This design was run with modified .lib files in place of the original ASAP7 PDK's. Gate delays, capacitances and power were changed (see the excerpt below), so these are not the results of the original ASAP7. The PDK's .lef, .gds and wire RC files are unchanged.

$ cat src/rtl/freq_div_ctrl.sv
// Run-time controller for clock-enable frequency dividers: divisor handshake,
// start/stop FSM, and period-boundary ratio updates so no runt period is emitted.
module freq_div_ctrl #(
  parameter int WIDTH       = 8,
  parameter int DEFAULT_DIV = 10
) (
  input  logic             clk,
  input  logic             rst,
  input  logic             start,
  input  logic             stop,
  input  logic             cfg_valid,
  input  logic [WIDTH-1:0] cfg_div,
  output logic             cfg_ready,
  output logic             busy,
  output logic             div_out,
  output logic             tick,
  output logic             cfg_err
);

  typedef enum logic [1:0] {
    S_IDLE  = 2'd0,
    S_RUN   = 2'd1,
    S_DRAIN = 2'd2
  } state_t;

  state_t           r_state;
  logic [WIDTH-1:0] r_cnt;
  logic [WIDTH-1:0] r_cur_div;
  logic [WIDTH-1:0] r_pend_div;
  logic             r_pend_v;
  logic             r_cfg_err;

  logic [WIDTH-1:0] w_last;
  logic [WIDTH:0]   w_half;
  logic [WIDTH-1:0] w_cnt_nxt;
  logic             w_busy;
  logic             w_wrap;
  logic             w_go;
  logic             w_xfer;
  logic             w_div_ok;

  assign w_busy    = (r_state != S_IDLE);
  assign w_last    = r_cur_div - WIDTH'(1);
  assign w_wrap    = (r_cnt == w_last);
  assign w_cnt_nxt = w_wrap ? '0 : r_cnt + WIDTH'(1);
  // Extra bit keeps (N+1)/2 exact when N is the largest WIDTH-bit value.
  assign w_half    = ({1'b0, r_cur_div} + (WIDTH+1)'(1)) >> 1;
  assign w_go      = start & ~stop;
  assign w_xfer    = cfg_valid & ~r_pend_v;
  assign w_div_ok  = (cfg_div >= WIDTH'(2));

  assign busy      = w_busy;
  assign cfg_ready = ~r_pend_v;
  assign div_out   = w_busy & ({1'b0, r_cnt} >= w_half);
  assign tick      = w_busy & w_wrap;
  assign cfg_err   = r_cfg_err;

  always_ff @(posedge clk or posedge rst) begin
    if (rst) begin
      r_state    <= S_IDLE;
      r_cnt      <= '0;
      r_cur_div  <= WIDTH'(DEFAULT_DIV);
      r_pend_div <= '0;
      r_pend_v   <= 1'b0;
      r_cfg_err  <= 1'b0;
    end else begin
      r_cfg_err <= w_xfer & ~w_div_ok;

      case (r_state)
        S_IDLE: begin
          r_cnt <= '0;
          if (w_go) r_state <= S_RUN;
        end
        S_RUN: begin
          r_cnt <= w_cnt_nxt;
          if (stop) r_state <= S_DRAIN;
        end
        S_DRAIN: begin
          r_cnt <= w_cnt_nxt;
          if (w_go)        r_state <= S_RUN;
          else if (w_wrap) r_state <= S_IDLE;
        end
        default: begin
          r_cnt   <= '0;
          r_state <= S_IDLE;
        end
      endcase

      // Idle has no period to protect, so a divisor lands (or a leftover
      // pending one drains) immediately; while counting it waits for the wrap.
      if (r_state == S_IDLE) begin
        if (r_pend_v) begin
          r_cur_div <= r_pend_div;
          r_pend_v  <= 1'b0;
        end else if (w_xfer && w_div_ok) begin
          r_cur_div <= cfg_div;
        end
      end else begin
        if (w_wrap && r_pend_v) begin
          r_cur_div <= r_pend_div;
          r_pend_v  <= 1'b0;
        end
        if (w_xfer && w_div_ok) begin
          r_pend_div <= cfg_div;
          r_pend_v   <= 1'b1;
        end
      end
    end
  end

endmodule

$ cat config.mk
export PLATFORM = asap7
export DESIGN_NAME = freq_div_ctrl
export DESIGN_NICKNAME = d
export VERILOG_FILES = /design/src/rtl/freq_div_ctrl.sv
export SDC_FILE = /design/constraint.sdc
export NUM_CORES = 1
export LEC_CHECK = 0
export BUFFER_PORTS_ARGS = -buffer_cell BUFx4_ASAP7_75t_R
export CORE_MARGIN = 1
export CORE_UTILIZATION = 61
export CORNER = TC
export CTS_CLUSTER_SIZE = 30
export DETAILED_ROUTE_END_ITERATION = 8
export PLACE_DENSITY = 0.91
export SLEW_MARGIN = 25
export SYNTH_ARGS = -nofsm -noshare
export SYNTH_HDL_FRONTEND = slang
export SYNTH_SLANG_ARGS = --single-unit
export TC_NLDM_LIB_FILES = /design/modified/asap7sc7p5t_AO_RVT_TT_nldm_211120.lib /design/modified/asap7sc7p5t_INVBUF_RVT_TT_nldm_220122.lib /design/modified/asap7sc7p5t_OA_RVT_TT_nldm_211120.lib /design/modified/asap7sc7p5t_SIMPLE_RVT_TT_nldm_211120.lib /design/modified/asap7sc7p5t_SEQ_RVT_TT_nldm_220123.lib
$ cat constraint.sdc
# times in ps, capacitances in fF
create_clock -name clk -period 590 [get_ports clk]
set_clock_uncertainty 5 [all_clocks]
set_input_delay 29.5 -clock clk [delete_from_list [all_inputs] [get_ports clk]]
set_output_delay 29.5 -clock clk [all_outputs]
set_load 1 [all_outputs]
$ cat asap7_excerpts/config.mk
# From asap7/config.mk (excerpt)
# A value set with ?= is a default, which the design's own settings replace.
export DONT_USE_CELLS          = *x1p*_ASAP7* *xp*_ASAP7*
export DONT_USE_CELLS          += SDF* ICG*
export PLACE_DENSITY ?= 0.60
export MIN_ROUTING_LAYER       ?= M2
export MIN_CLK_ROUTING_LAYER   ?= M4
export MAX_ROUTING_LAYER       ?= M7
$ cat asap7_excerpts/tech.lef
# From asap7/lef/asap7_tech_1x_201209.lef (excerpt)
LAYER M1
  TYPE ROUTING ;
  DIRECTION VERTICAL ;
  PITCH 0.036 ;
  WIDTH 0.018 ;
END M1
LAYER M2
  TYPE ROUTING ;
  DIRECTION HORIZONTAL ;
  WIDTH 0.018 ;
  PITCH 0.045 0.036 ;
END M2
LAYER M3
  TYPE ROUTING ;
  DIRECTION VERTICAL ;
  PITCH 0.036 ;
  WIDTH 0.018 ;
END M3
LAYER M4
  TYPE ROUTING ;
  DIRECTION HORIZONTAL ;
  PITCH 0.048 ;
  WIDTH 0.024 ;
END M4
LAYER M5
  TYPE ROUTING ;
  DIRECTION VERTICAL ;
  PITCH 0.048 ;
  WIDTH 0.024 ;
END M5
LAYER M6
  TYPE ROUTING ;
  DIRECTION HORIZONTAL ;
  PITCH 0.064 ;
  WIDTH 0.032 ;
END M6
LAYER M7
  TYPE ROUTING ;
  DIRECTION VERTICAL ;
  PITCH 0.064 ;
  WIDTH 0.032 ;
  TYPE ROUTING ;
  DIRECTION VERTICAL ;
END M7
# From asap7/lef/asap7sc7p5t_28_R_1x_220121a.lef (excerpt)
SITE asap7sc7p5t
  CLASS CORE ;
  SIZE 0.054 BY 0.270 ;
END asap7sc7p5t
$ cat asap7_excerpts/setRC.tcl
# From asap7/setRC.tcl (excerpt)
# Resistance in kohm and capacitance in fF, per um of wire. Final timing uses extracted values instead.
set_layer_rc -layer M2 -resistance 4.62311E-02 -capacitance 1.84542E-01
set_layer_rc -layer M3 -resistance 3.63251E-02 -capacitance 1.53955E-01
set_layer_rc -layer M4 -resistance 2.03083E-02 -capacitance 1.89434E-01
set_layer_rc -layer M5 -resistance 1.93005E-02 -capacitance 1.71593E-01
set_layer_rc -layer M6 -resistance 1.18619E-02 -capacitance 1.76146E-01
set_layer_rc -layer M7 -resistance 1.25311E-02 -capacitance 1.47030E-01
set_wire_rc -signal -resistance 3.23151E-02 -capacitance 1.73323E-01
set_wire_rc -clock -resistance 5.13971E-02 -capacitance 1.44549E-01
$ cat asap7_excerpts/modified/cells.lib
/* modified .lib: these are not the original PDK's values */
/* An excerpt, not the whole library; the values are the modified ones that the flow read. It holds,
   for a selection of cell families, the type with the most total area after synthesis. It also
   covers part of the worst setup path after layout. Delay tables are given for some arcs of that
   path, cut to the rows and columns near its slews and loads. Of an arc's conditions, only those
   that set its delay on the path are kept. Further tables are examples, with their first few index
   points only. Units and nominal conditions, the same in each file, are given once. Other cells,
   attributes and tables are omitted. */
/* /design/modified/asap7sc7p5t_AO_RVT_TT_nldm_211120.lib (modified) */
library (asap7sc7p5t_AO_RVT_TT_nldm_211120) {
  delay_model : table_lookup;
  capacitive_load_unit (1,ff);
  leakage_power_unit : "1pW";
  time_unit : "1ps";
  voltage_unit : "1V";
  nom_voltage : 0.7;
  lu_table_template (delay_template_7x7_x1) {
    variable_1 : input_net_transition;
    variable_2 : total_output_net_capacitance;
  }
  cell (AO21x1_ASAP7_75t_R) {
    area : 0.08748;
    leakage_power () {
      value : 269.359;
    }
    pin (Y) {
      direction : output;
      function : "(A1 * A2) + (B)";
    }
    pin (A1) {
      direction : input;
      capacitance : 0.517103;
      rise_capacitance : 0.517103;
      fall_capacitance : 0.509155;
    }
    pin (A2) {
      direction : input;
      capacitance : 0.530119;
      rise_capacitance : 0.530119;
      fall_capacitance : 0.529737;
    }
    pin (B) {
      direction : input;
      capacitance : 0.530785;
      rise_capacitance : 0.524994;
      fall_capacitance : 0.530785;
    }
  }
  cell (AOI221x1_ASAP7_75t_R) {
    area : 0.20412;
    pin (Y) {
      direction : output;
      function : "(!A1 * !B1 * !C) + (!A1 * !B2 * !C) + (!A2 * !B1 * !C) + (!A2 * !B2 * !C)";
      timing () {
        related_pin : "B1";
        timing_sense : negative_unate;
        timing_type : combinational;
        when : "(A1 * !A2 * B2 * !C)";
        cell_rise (delay_template_7x7_x1) {
          index_1 ("10, 20, 40");
          index_2 ("0.72, 1.44");
          values ( \
            "18.0527, 23.406", \
            "21.1214, 26.5302", \
            "25.4188, 31.9891" \
          );
        }
      }
    }
    pin (A1) {
      direction : input;
      capacitance : 0.820518;
      rise_capacitance : 0.80498;
      fall_capacitance : 0.820518;
    }
    pin (A2) {
      direction : input;
      capacitance : 0.77698;
      rise_capacitance : 0.768912;
      fall_capacitance : 0.77698;
    }
    pin (B1) {
      direction : input;
      capacitance : 0.820223;
      rise_capacitance : 0.808652;
      fall_capacitance : 0.820223;
    }
    pin (B2) {
      direction : input;
      capacitance : 0.782228;
      rise_capacitance : 0.776457;
      fall_capacitance : 0.782228;
    }
    pin (C) {
      direction : input;
      capacitance : 0.808406;
      rise_capacitance : 0.808406;
      fall_capacitance : 0.807722;
    }
  }
}
/* /design/modified/asap7sc7p5t_INVBUF_RVT_TT_nldm_220122.lib (modified) */
library (asap7sc7p5t_INVBUF_RVT_TT_nldm_211120) {
  lu_table_template (delay_template_7x7_x1) {
    variable_1 : input_net_transition;
    variable_2 : total_output_net_capacitance;
  }
  cell (BUFx2_ASAP7_75t_R) {
    area : 0.0729;
    leakage_power () {
      value : 270.123;
    }
    pin (Y) {
      direction : output;
      function : "A";
    }
    pin (A) {
      direction : input;
      capacitance : 0.683877;
      rise_capacitance : 0.683877;
      fall_capacitance : 0.683814;
    }
  }
  cell (BUFx4f_ASAP7_75t_R) {
    area : 0.11664;
    pin (Y) {
      direction : output;
      function : "A";
      timing () {
        related_pin : "A";
        timing_sense : positive_unate;
        timing_type : combinational;
        cell_rise (delay_template_7x7_x1) {
          index_1 ("20, 40");
          index_2 ("2.88, 5.76");
          values ( \
            "25.5215, 29.4316", \
            "31.5996, 35.6324" \
          );
        }
      }
    }
    pin (A) {
      direction : input;
      capacitance : 1.28536;
      rise_capacitance : 1.28536;
      fall_capacitance : 1.2848;
    }
  }
  cell (INVx1_ASAP7_75t_R) {
    area : 0.04374;
    leakage_power () {
      value : 78.273;
    }
    pin (Y) {
      direction : output;
      function : "!A";
      timing () {
        related_pin : "A";
        timing_sense : negative_unate;
        timing_type : combinational;
        cell_rise (delay_template_7x7_x1) {
          index_1 ("5, 10");
          index_2 ("0.72, 1.44");
          values ( \
            "12.7782, 18.2063", \
            "16.0938, 21.4894" \
          );
        }
      }
    }
    pin (A) {
      direction : input;
      capacitance : 0.725316;
      rise_capacitance : 0.725316;
      fall_capacitance : 0.724987;
    }
  }
}
/* /design/modified/asap7sc7p5t_OA_RVT_TT_nldm_211120.lib (modified) */
library (asap7sc7p5t_OA_RVT_TT_nldm_211120) {
  lu_table_template (delay_template_7x7_x1) {
    variable_1 : input_net_transition;
    variable_2 : total_output_net_capacitance;
  }
  power_lut_template (power_template_7x7_x1) {
    variable_1 : input_transition_time;
    variable_2 : total_output_net_capacitance;
  }
  cell (OA211x2_ASAP7_75t_R) {
    area : 0.11664;
    pin (Y) {
      direction : output;
      function : "(A1 * B * C) + (A2 * B * C)";
      timing () {
        related_pin : "C";
        timing_sense : positive_unate;
        timing_type : combinational;
        when : "(A1 * A2 * B)";
        cell_fall (delay_template_7x7_x1) {
          index_1 ("40, 80");
          index_2 ("1.44, 2.88, 5.76");
          values ( \
            "73.1678, 79.1479, 88.6287", \
            "94.2142, 100.292, 109.789" \
          );
        }
      }
    }
    pin (A1) {
      direction : input;
      capacitance : 0.63452;
      rise_capacitance : 0.62806;
      fall_capacitance : 0.63452;
    }
    pin (A2) {
      direction : input;
      capacitance : 0.67198;
      rise_capacitance : 0.671646;
      fall_capacitance : 0.67198;
    }
    pin (B) {
      direction : input;
      capacitance : 0.511956;
      rise_capacitance : 0.511956;
      fall_capacitance : 0.503814;
    }
    pin (C) {
      direction : input;
      capacitance : 0.52579;
      rise_capacitance : 0.52579;
      fall_capacitance : 0.514613;
    }
  }
  cell (OA21x2_ASAP7_75t_R) {
    area : 0.10206;
    pin (Y) {
      direction : output;
      function : "(A1 * B) + (A2 * B)";
      timing () {
        related_pin : "A2";
        timing_sense : positive_unate;
        timing_type : combinational;
        cell_fall (delay_template_7x7_x1) {
          index_1 ("5, 10, 20");
          index_2 ("1.44, 2.88");
          values ( \
            "34.9119, 39.9883", \
            "36.9158, 42.0086", \
            "41.5472, 46.6381" \
          );
        }
      }
    }
    pin (A1) {
      direction : input;
      capacitance : 0.721089;
      rise_capacitance : 0.711288;
      fall_capacitance : 0.721089;
    }
    pin (A2) {
      direction : input;
      capacitance : 0.760358;
      rise_capacitance : 0.759101;
      fall_capacitance : 0.760358;
    }
    pin (B) {
      direction : input;
      capacitance : 0.74445;
      rise_capacitance : 0.74445;
      fall_capacitance : 0.734644;
    }
  }
  cell (OAI21x1_ASAP7_75t_R) {
    area : 0.11664;
    leakage_power () {
      value : 263.36;
    }
    pin (Y) {
      direction : output;
      function : "(!A1 * !A2) + (!B)";
      internal_power () {
        related_pin : "B";
        when : "(!A1 * A2)";
        rise_power (power_template_7x7_x1) {
          index_1 ("5, 10, 20");
          index_2 ("0.72, 1.44");
          values ( \
            "0.486223, 0.491445", \
            "0.47206, 0.481518", \
            "0.465905, 0.46867" \
          );
        }
      }
    }
    pin (A1) {
      direction : input;
      capacitance : 1.44612;
      rise_capacitance : 1.44612;
      fall_capacitance : 1.42617;
    }
    pin (A2) {
      direction : input;
      capacitance : 1.23825;
      rise_capacitance : 1.23825;
      fall_capacitance : 1.23815;
    }
    pin (B) {
      direction : input;
      capacitance : 1.6259;
      rise_capacitance : 1.62312;
      fall_capacitance : 1.6259;
    }
  }
}
/* /design/modified/asap7sc7p5t_SIMPLE_RVT_TT_nldm_211120.lib (modified) */
library (asap7sc7p5t_SIMPLE_RVT_TT_nldm_211120) {
  lu_table_template (delay_template_7x7_x1) {
    variable_1 : input_net_transition;
    variable_2 : total_output_net_capacitance;
  }
  power_lut_template (power_template_7x7_x1) {
    variable_1 : input_transition_time;
    variable_2 : total_output_net_capacitance;
  }
  cell (AND3x1_ASAP7_75t_R) {
    area : 0.08748;
    leakage_power () {
      value : 246.862;
    }
    pin (Y) {
      direction : output;
      function : "(A * B * C)";
      timing () {
        related_pin : "A";
        timing_sense : positive_unate;
        timing_type : combinational;
        cell_rise (delay_template_7x7_x1) {
          index_1 ("5, 10, 20");
          index_2 ("0.72, 1.44");
          values ( \
            "23.6555, 27.7404", \
            "25.0549, 29.191", \
            "28.1503, 32.1675" \
          );
        }
      }
    }
    pin (A) {
      direction : input;
      capacitance : 0.796169;
      rise_capacitance : 0.795288;
      fall_capacitance : 0.796169;
    }
    pin (B) {
      direction : input;
      capacitance : 0.74657;
      rise_capacitance : 0.74657;
      fall_capacitance : 0.730486;
    }
    pin (C) {
      direction : input;
      capacitance : 0.745591;
      rise_capacitance : 0.745591;
      fall_capacitance : 0.728024;
    }
  }
  cell (NAND2x1_ASAP7_75t_R) {
    area : 0.08748;
    leakage_power () {
      value : 196.156;
    }
    pin (Y) {
      direction : output;
      function : "(!A) + (!B)";
      timing () {
        related_pin : "A";
        timing_sense : negative_unate;
        timing_type : combinational;
        cell_rise (delay_template_7x7_x1) {
          index_1 ("5, 10");
          index_2 ("0.72, 1.44");
          values ( \
            "14.5279, 18.6778", \
            "16.9295, 21.2156" \
          );
        }
      }
    }
    pin (A) {
      direction : input;
      capacitance : 1.16842;
      rise_capacitance : 1.16842;
      fall_capacitance : 1.12569;
    }
    pin (B) {
      direction : input;
      capacitance : 1.16859;
      rise_capacitance : 1.16683;
      fall_capacitance : 1.16859;
    }
  }
  cell (NOR2x1_ASAP7_75t_R) {
    area : 0.08748;
    leakage_power () {
      value : 219.108;
    }
    pin (Y) {
      direction : output;
      function : "(!A * !B)";
      timing () {
        related_pin : "A";
        timing_sense : negative_unate;
        timing_type : combinational;
        cell_rise (delay_template_7x7_x1) {
          index_1 ("5, 10, 20");
          index_2 ("0.72, 1.44, 2.88");
          values ( \
            "13.0096, 16.9424, 24.69", \
            "15.1173, 19.0811, 26.869", \
            "18.4636, 22.8743, 30.704" \
          );
        }
      }
    }
    pin (A) {
      direction : input;
      capacitance : 0.931265;
      rise_capacitance : 0.896281;
      fall_capacitance : 0.931265;
    }
    pin (B) {
      direction : input;
      capacitance : 0.945977;
      rise_capacitance : 0.945977;
      fall_capacitance : 0.94368;
    }
  }
  cell (OR2x2_ASAP7_75t_R) {
    area : 0.08748;
    pin (Y) {
      direction : output;
      function : "(A) + (B)";
      timing () {
        related_pin : "A";
        timing_sense : positive_unate;
        timing_type : combinational;
        cell_fall (delay_template_7x7_x1) {
          index_1 ("10, 20");
          index_2 ("1.44, 2.88");
          values ( \
            "42.1797, 48.0339", \
            "46.6307, 52.4885" \
          );
        }
      }
    }
    pin (A) {
      direction : input;
      capacitance : 0.582725;
      rise_capacitance : 0.569777;
      fall_capacitance : 0.582725;
    }
    pin (B) {
      direction : input;
      capacitance : 0.598879;
      rise_capacitance : 0.598879;
      fall_capacitance : 0.597493;
    }
  }
  cell (OR3x1_ASAP7_75t_R) {
    area : 0.08748;
    leakage_power () {
      value : 247.954;
    }
    pin (Y) {
      direction : output;
      function : "(A) + (B) + (C)";
      internal_power () {
        related_pin : "C";
        rise_power (power_template_7x7_x1) {
          index_1 ("5, 10, 20");
          index_2 ("0.72, 1.44");
          values ( \
            "0.150694, 0.156998", \
            "0.145137, 0.151325", \
            "0.139354, 0.144193" \
          );
        }
      }
    }
    pin (A) {
      direction : input;
      capacitance : 0.680235;
      rise_capacitance : 0.680235;
      fall_capacitance : 0.677824;
    }
    pin (B) {
      direction : input;
      capacitance : 0.636021;
      rise_capacitance : 0.623004;
      fall_capacitance : 0.636021;
    }
    pin (C) {
      direction : input;
      capacitance : 0.63635;
      rise_capacitance : 0.622119;
      fall_capacitance : 0.63635;
    }
  }
  cell (TIEHIx1_ASAP7_75t_R) {
    area : 0.04374;
    leakage_power () {
      value : 2.18331;
    }
    pin (H) {
      direction : output;
      function : "1";
    }
  }
  cell (XOR2x2_ASAP7_75t_R) {
    area : 0.16038;
    leakage_power () {
      value : 404.409;
    }
    pin (Y) {
      direction : output;
      function : "(A * !B) + (!A * B)";
      timing () {
        related_pin : "A";
        timing_sense : positive_unate;
        timing_type : combinational;
        when : "!B";
        cell_rise (delay_template_7x7_x1) {
          index_1 ("5, 10");
          index_2 ("1.44, 2.88");
          values ( \
            "32.9242, 38.508", \
            "34.6483, 40.2283" \
          );
        }
      }
    }
    pin (A) {
      direction : input;
      capacitance : 1.02213;
      rise_capacitance : 0.931453;
      fall_capacitance : 1.02213;
    }
    pin (B) {
      direction : input;
      capacitance : 1.07895;
      rise_capacitance : 1.07895;
      fall_capacitance : 1.07041;
    }
  }
}
/* /design/modified/asap7sc7p5t_SEQ_RVT_TT_nldm_220123.lib (modified) */
library (asap7sc7p5t_SEQ_RVT_TT_nldm_220123) {
  lu_table_template (delay_template_7x7) {
    variable_1 : input_net_transition;
    variable_2 : total_output_net_capacitance;
  }
  power_lut_template (passive_power_template_7x1) {
    variable_1 : input_transition_time;
  }
  cell (DFFASRHQNx1_ASAP7_75t_R) {
    area : 0.37908;
    leakage_power () {
      value : 594.423;
    }
    pin (QN) {
      direction : output;
      function : "IQN";
      timing () {
        related_pin : "CLK";
        timing_sense : non_unate;
        timing_type : rising_edge;
        cell_fall (delay_template_7x7) {
          index_1 ("40, 80");
          index_2 ("1.44, 2.88, 5.76");
          values ( \
            "93.6794, 106.045, 124.317", \
            "104.856, 117.225, 135.502" \
          );
        }
      }
    }
    pin (CLK) {
      direction : input;
      capacitance : 0.453641;
      rise_capacitance : 0.453641;
      fall_capacitance : 0.451874;
      internal_power () {
        when : "(!D * !RESETN * !SETN * !QN)";
        rise_power (passive_power_template_7x1) {
          index_1 ("5, 10, 20");
          values ( \
            "0.293715, 0.290519, 0.285151" \
          );
        }
      }
    }
    pin (D) {
      direction : input;
      capacitance : 0.550445;
      rise_capacitance : 0.550445;
      fall_capacitance : 0.54758;
    }
    pin (RESETN) {
      direction : input;
      capacitance : 0.724994;
      rise_capacitance : 0.724994;
      fall_capacitance : 0.722578;
    }
    pin (SETN) {
      direction : input;
      capacitance : 1.05786;
      rise_capacitance : 1.0557;
      fall_capacitance : 1.05786;
    }
    ff (IQN,IQNN) {
      clear : "!SETN";
      clocked_on : "CLK";
      next_state : "!D";
      preset : "!RESETN";
    }
  }
}
(results with the modified .lib)
## Cells and area after synthesis, for the excerpt's cell types

Cells by type:

| cell | count | area of all instances (sq um) |
|---|---|---|
| DFFASRHQNx1 | 28 | 10.614 |
| OR3x1 | 31 | 2.712 |
| OAI21x1 | 13 | 1.516 |
| AND3x1 | 17 | 1.487 |
| NAND2x1 | 17 | 1.487 |
| OA21x2 | 14 | 1.429 |
| INVx1 | 27 | 1.181 |
| AO21x1 | 13 | 1.137 |
| XOR2x2 | 6 | 0.962 |
| BUFx2 | 12 | 0.875 |
| OA211x2 | 7 | 0.816 |
| NOR2x1 | 6 | 0.525 |
| OR2x2 | 3 | 0.262 |
| AOI221x1 | 1 | 0.204 |
| TIEHIx1 | 1 | 0.044 |
| types not in the excerpt (22) | 58 | 7.494 |
| all cells | 254 | 32.747 |

## Slew, load and delay along the final worst setup path

Extracted parasitics: loads include the wires, and delays are computed at the effective capacitance, not at the whole load.

- Path type: reg2out
- Clock arrival at the launching flip-flop: 64.5 ps

Arcs:

| cell | pins | transitions | wire delay to the input (ps) | input transition (ps) | fanout | load capacitance (fF) | arc delay (ps) | output arrival (ps) |
|---|---|---|---|---|---|---|---|---|
| DFFASRHQNx1 | CLK -> QN | rise -> fall | 0.0 | 58.6 | 3 | 2.70 | 109.6 | 174.1 |
| BUFx3 | A -> Y | fall -> fall | 0.2 | 50.7 | 8 | 6.99 | 45.2 | 219.6 |
| OR4x1 | A -> Y | fall -> fall | 0.4 | 26.2 | 4 | 3.03 | 81.6 | 301.6 |
| OA211x2 | C -> Y | fall -> fall | 0.5 | 54.3 | 2 | 1.51 | 81.0 | 383.0 |
| AO21x1 | B -> Y | fall -> fall | 0.0 | 25.5 | 1 | 0.81 | 32.7 | 415.7 |
| OA21x2 | A2 -> Y | fall -> fall | 0.1 | 14.3 | 1 | 0.66 | 36.2 | 452.0 |
| OR2x2 | A -> Y | fall -> fall | 0.1 | 12.9 | 1 | 1.19 | 42.4 | 494.5 |
| AOI221x1 | B1 -> Y | fall -> rise | 0.2 | 17.6 | 1 | 1.32 | 24.8 | 519.5 |
| BUFx4f | A -> Y | rise -> rise | 0.1 | 38.2 | 1 | 1.12 | 28.6 | 548.1 |

- Data arrival time: 548.2 ps
- Data required time: 555.5 ps
- Path slack: 7.3 ps

(results with the modified .lib)
==> impl.org <==
** Clock network
- CTS built an H-tree with a depth of 1.
- Total CTS buffers :: 3
- Clock-pin slew was measured on the worst setup and hold paths at 59 ps.
- No sink is reached through more buffers than the 2 on the longest clock path.
- CTS tree :: done
- For this design, the sink count on the clock tree is 28.
- Clock Root Buffer :: BUFx2
- Worst-skew pair later-pin latency :: 65 ps

** GRT
- Global-route wire length before repair :: 1.05 mm
- Gr ovfl total :: 0
- Largest net degree at the start of global routing :: 29
- Gr usage total :: 9.06%
- The number of global-route vias before repair was 2,437.

** Synthesis
- Count of different cell masters after synthesis :: 37
- Count leader, synth :: OR3x1
- Main flop type after synthesis :: DFFASRHQNx1
- Proportion of synthesized chip area in sequential cells :: 32.4%
- Of the post-synthesis cell area, the dominant cell type holds 32.4%.
- Gate Count Post-Synth :: 254
- Post-synthesis instance area :: 32.7 um2
- Largest cells by area after synthesis :: DFFASRHQNx1 (32%), OR3x1 (8.3%), OAI21x1 (4.6%)
- In the synthesized netlist the async set-or-reset flop fraction comes to 100%.
- For this run, the number of Yosys warnings is 1.
- Area leader, netlist :: DFFASRHQNx1
- Number of register bits inferred by synthesis :: 28
- By count the netlist is led by OR3x1 (31), DFFASRHQNx1 (28), INVx1 (27).
- Each instance of the synthesized netlist takes up on average 0.129 um2.

** Worst setup path
- Critical path data required time :: 556 ps
- The setup check on the worst reg-to-reg path leaves a slack of 50 ps.
- The worst setup path is captured at an output port.
- Ordered cell list for the critical path :: BUFx3, OR4x1, OA211x2, AO21x1, OA21x2, OR2x2, AOI221x1, BUFx4f
- Cell depth of the worst flop-to-flop path :: 8
- Worst reg2reg path endpoint :: r_cur_div[5]
- Data arrival time of the critical path :: 548 ps
- Of all nets on the critical path, the largest fanout is 8.
- Library cell contributing the largest single delay on the critical path :: DFFASRHQNx1
- Type of the worst setup path :: reg2out
- Category of the worst setup path launch point :: register
- In this run the critical register-to-register path is launched from r_cur_div[2].
- On the worst path, the slowest cell contributes a delay of 110 ps.

** Finish
- Excluding fillers, the count of instances in the completed layout stands at 372.
- Of the cells placed in the final design, the portion with a size suffix greater than 1 is 35.0%.
- Post-route core utilization :: 76.4%
- After filler insertion, the fill cell instance count of the layout stands at 260.
- The area growth from synthesis to layout is 19.4%.
- For this run, the post-layout net count is 334.
- 0 antenna diodes ended up in the layout.
- Once layout is done, the placed cells without fillers occupy 39.1 um2.

** Detailed routing
- Number of antenna-violating nets in the routed design :: 0
- M3 WL :: 340 um
- After detailed routing, the average wire length per cell comes to 1.73 um.
- For this block, the initial DRC count from the detailed router was 48.
- Detailed-routing wirelength on M2 :: 206 um
- M4 wire length :: 73 um
- Via density :: 7.12
- For this run, design rule violations remaining after detail routing come to 0.
- First-pass detailed-route iteration total :: 4
- The final layout contains routed wiring with a total length of 643 um.
- Via Count :: 2,649

** Min path
- Hold crit path type :: in2reg
- Hold path cells :: 3
- Terminating pin of the worst hold path :: r_state[1]
- Origin of the worst min-delay path :: stop

** STA
- Crit share post-route :: 98.8%
- Peak Freq :: 1720 MHz
- Setup repair after global routing missed its margin :: true
- The final-report hold violation count came to 0.
- Worst Hold Margin :: 1.21 ps
- Max-slew headroom at the worst pin :: 60.5%
- Min cycle time layout :: 583 ps
- For the pin with the worst max-slew slack, the measured transition is 126 ps.
- The number of max-slew violations in the final report was 0.
- Setup violations remaining at the end of the flow were counted as 0.

** Flow run
- Max Cap Viol :: 0

** Power
- Power Dens Cells :: 10,400 nW/um2
- Worst-case vdd ir drop :: 2.88 mV
- Summed over all cells, the static leakage comes to 57.8 nW.
- Overall power consumption after layout is estimated at 0.406 mW.

** Status
- Result of the run :: completed

** Floorplan
- Area of the die :: 87.0 um2
- Horizontal die dimension :: 9.33 um
- The total area inside the core boundary comes to 51.2 um2.
- The floorplan step set the die height to 9.33 um.
- In this run the core area contains 26 standard-cell rows.
- Once the floorplan was initialized, standard cells occupied 64.0% of the core.
- Number of top-level design ports :: 18

** Placement
- At the end of routability-driven placement, the weighted congestion stood at 0.587.
- Input and output buffers added on the ports amount to 17.
- The wire-length estimate of the detail-placed layout is 478 um.
- Once placement completed, the tool counted placed cells totaling 349.
- Total cell area at the placement stage :: 37.2 um2
-- worst max-delay path: cells and delay by family, from the launching register on --
kind	cells	cell delay, ps
compound gates	4	175
flops	1	110
simple gates	2	124
buf+inv	2	74
-- layout make-up --
type,instances,area [um2],area share [%]
clock buffer,4,0.335,0.858
inverter,27,1.20,3.06
multi-input combinational,181,19.5,49.8
sequential,28,10.6,27.1
tap,52,1.52,3.88
tie,28,1.22,3.13
timing repair buffer,52,4.74,12.1
-- stage by stage --
step	TNS, ps	setup WS [ps]
2_1_floorplan	0	84.4
3_3_place_gp	0	78.5
3_5_place_dp	0	68.9
4_1_cts	0	1.58
5_1_grt	-3.48	-3.48
6_report	0	7.25
-- routing by layer --
layer | track usage, % | share of wire, %
M7 | 0 | 0
M2 | 19.3 | 32
M6 | 0 | 0
M3 | 19.9 | 53
M5 | 2.50 | 3.4
M4 | 2.16 | 11
-- repair_timing --
item                                    in CTS  in global routing
setup buffers                                1                  3
gates resized for setup                      0                  1
endpoints found under the setup margin       1                  1
endpoints found under the hold margin       11                  7
pin swaps                                    0                  2
hold buffers                                11                  2
-- where the power goes --
group	switching (mW)	leakage [nW]	internal [mW]	total, mW
sequential	0.0232	9.78	0.0808	0.104
clock	0.0166	0.709	0.0136	0.0302
combinational	0.111	47.3	0.161	0.272
total	0.151	57.8	0.255	0.406
-- worst max-delay path by stage --
stage,to,slack (ps),startpoint
final,div_out,7,r_cur_div[3]
after global routing,div_out,-3,r_cur_div[2]
after CTS,div_out,2,r_cur_div[3]
after detailed placement,r_cur_div[0],69,r_cur_div[4]
after global placement,r_cur_div[0],78,r_cur_div[4]
after floorplan,r_cur_div[3],84,r_cur_div[4]
-- registers in the layout, indices dropped and copies added, names as in the netlist --
name / cells
cfg_err: 1
r_cnt: 8
r_cur_div: 8
r_pend_div: 8
r_pend_v: 1
r_state: 2
-- cell families after synthesis --
family	synth area share (%)
other	0.134
AOI/OAI and AO/OA	26.5
and+or+nand+nor	28.0
buffers and inverters	7.97
DFF	32.4
xor gates and xnor gates	4.94
-- placed cells by master, fill, tap and decap left out, drive strengths merged, types with 6 or more instances in the layout --
cell type	netlist	routed
INV	27	27
TIEHI	1	28
OAI21	13	13
AO21	13	13
AND3	17	17
NOR2	6	6
OA211	7	7
XOR2	6	6
DFFASRHQN	28	28
OA22	9	9
OR3	31	31
AND2	9	9
BUF	17	56
NAND2	17	17
OA21	14	14
No activity file was read; power rests on OpenSTA's default activity.
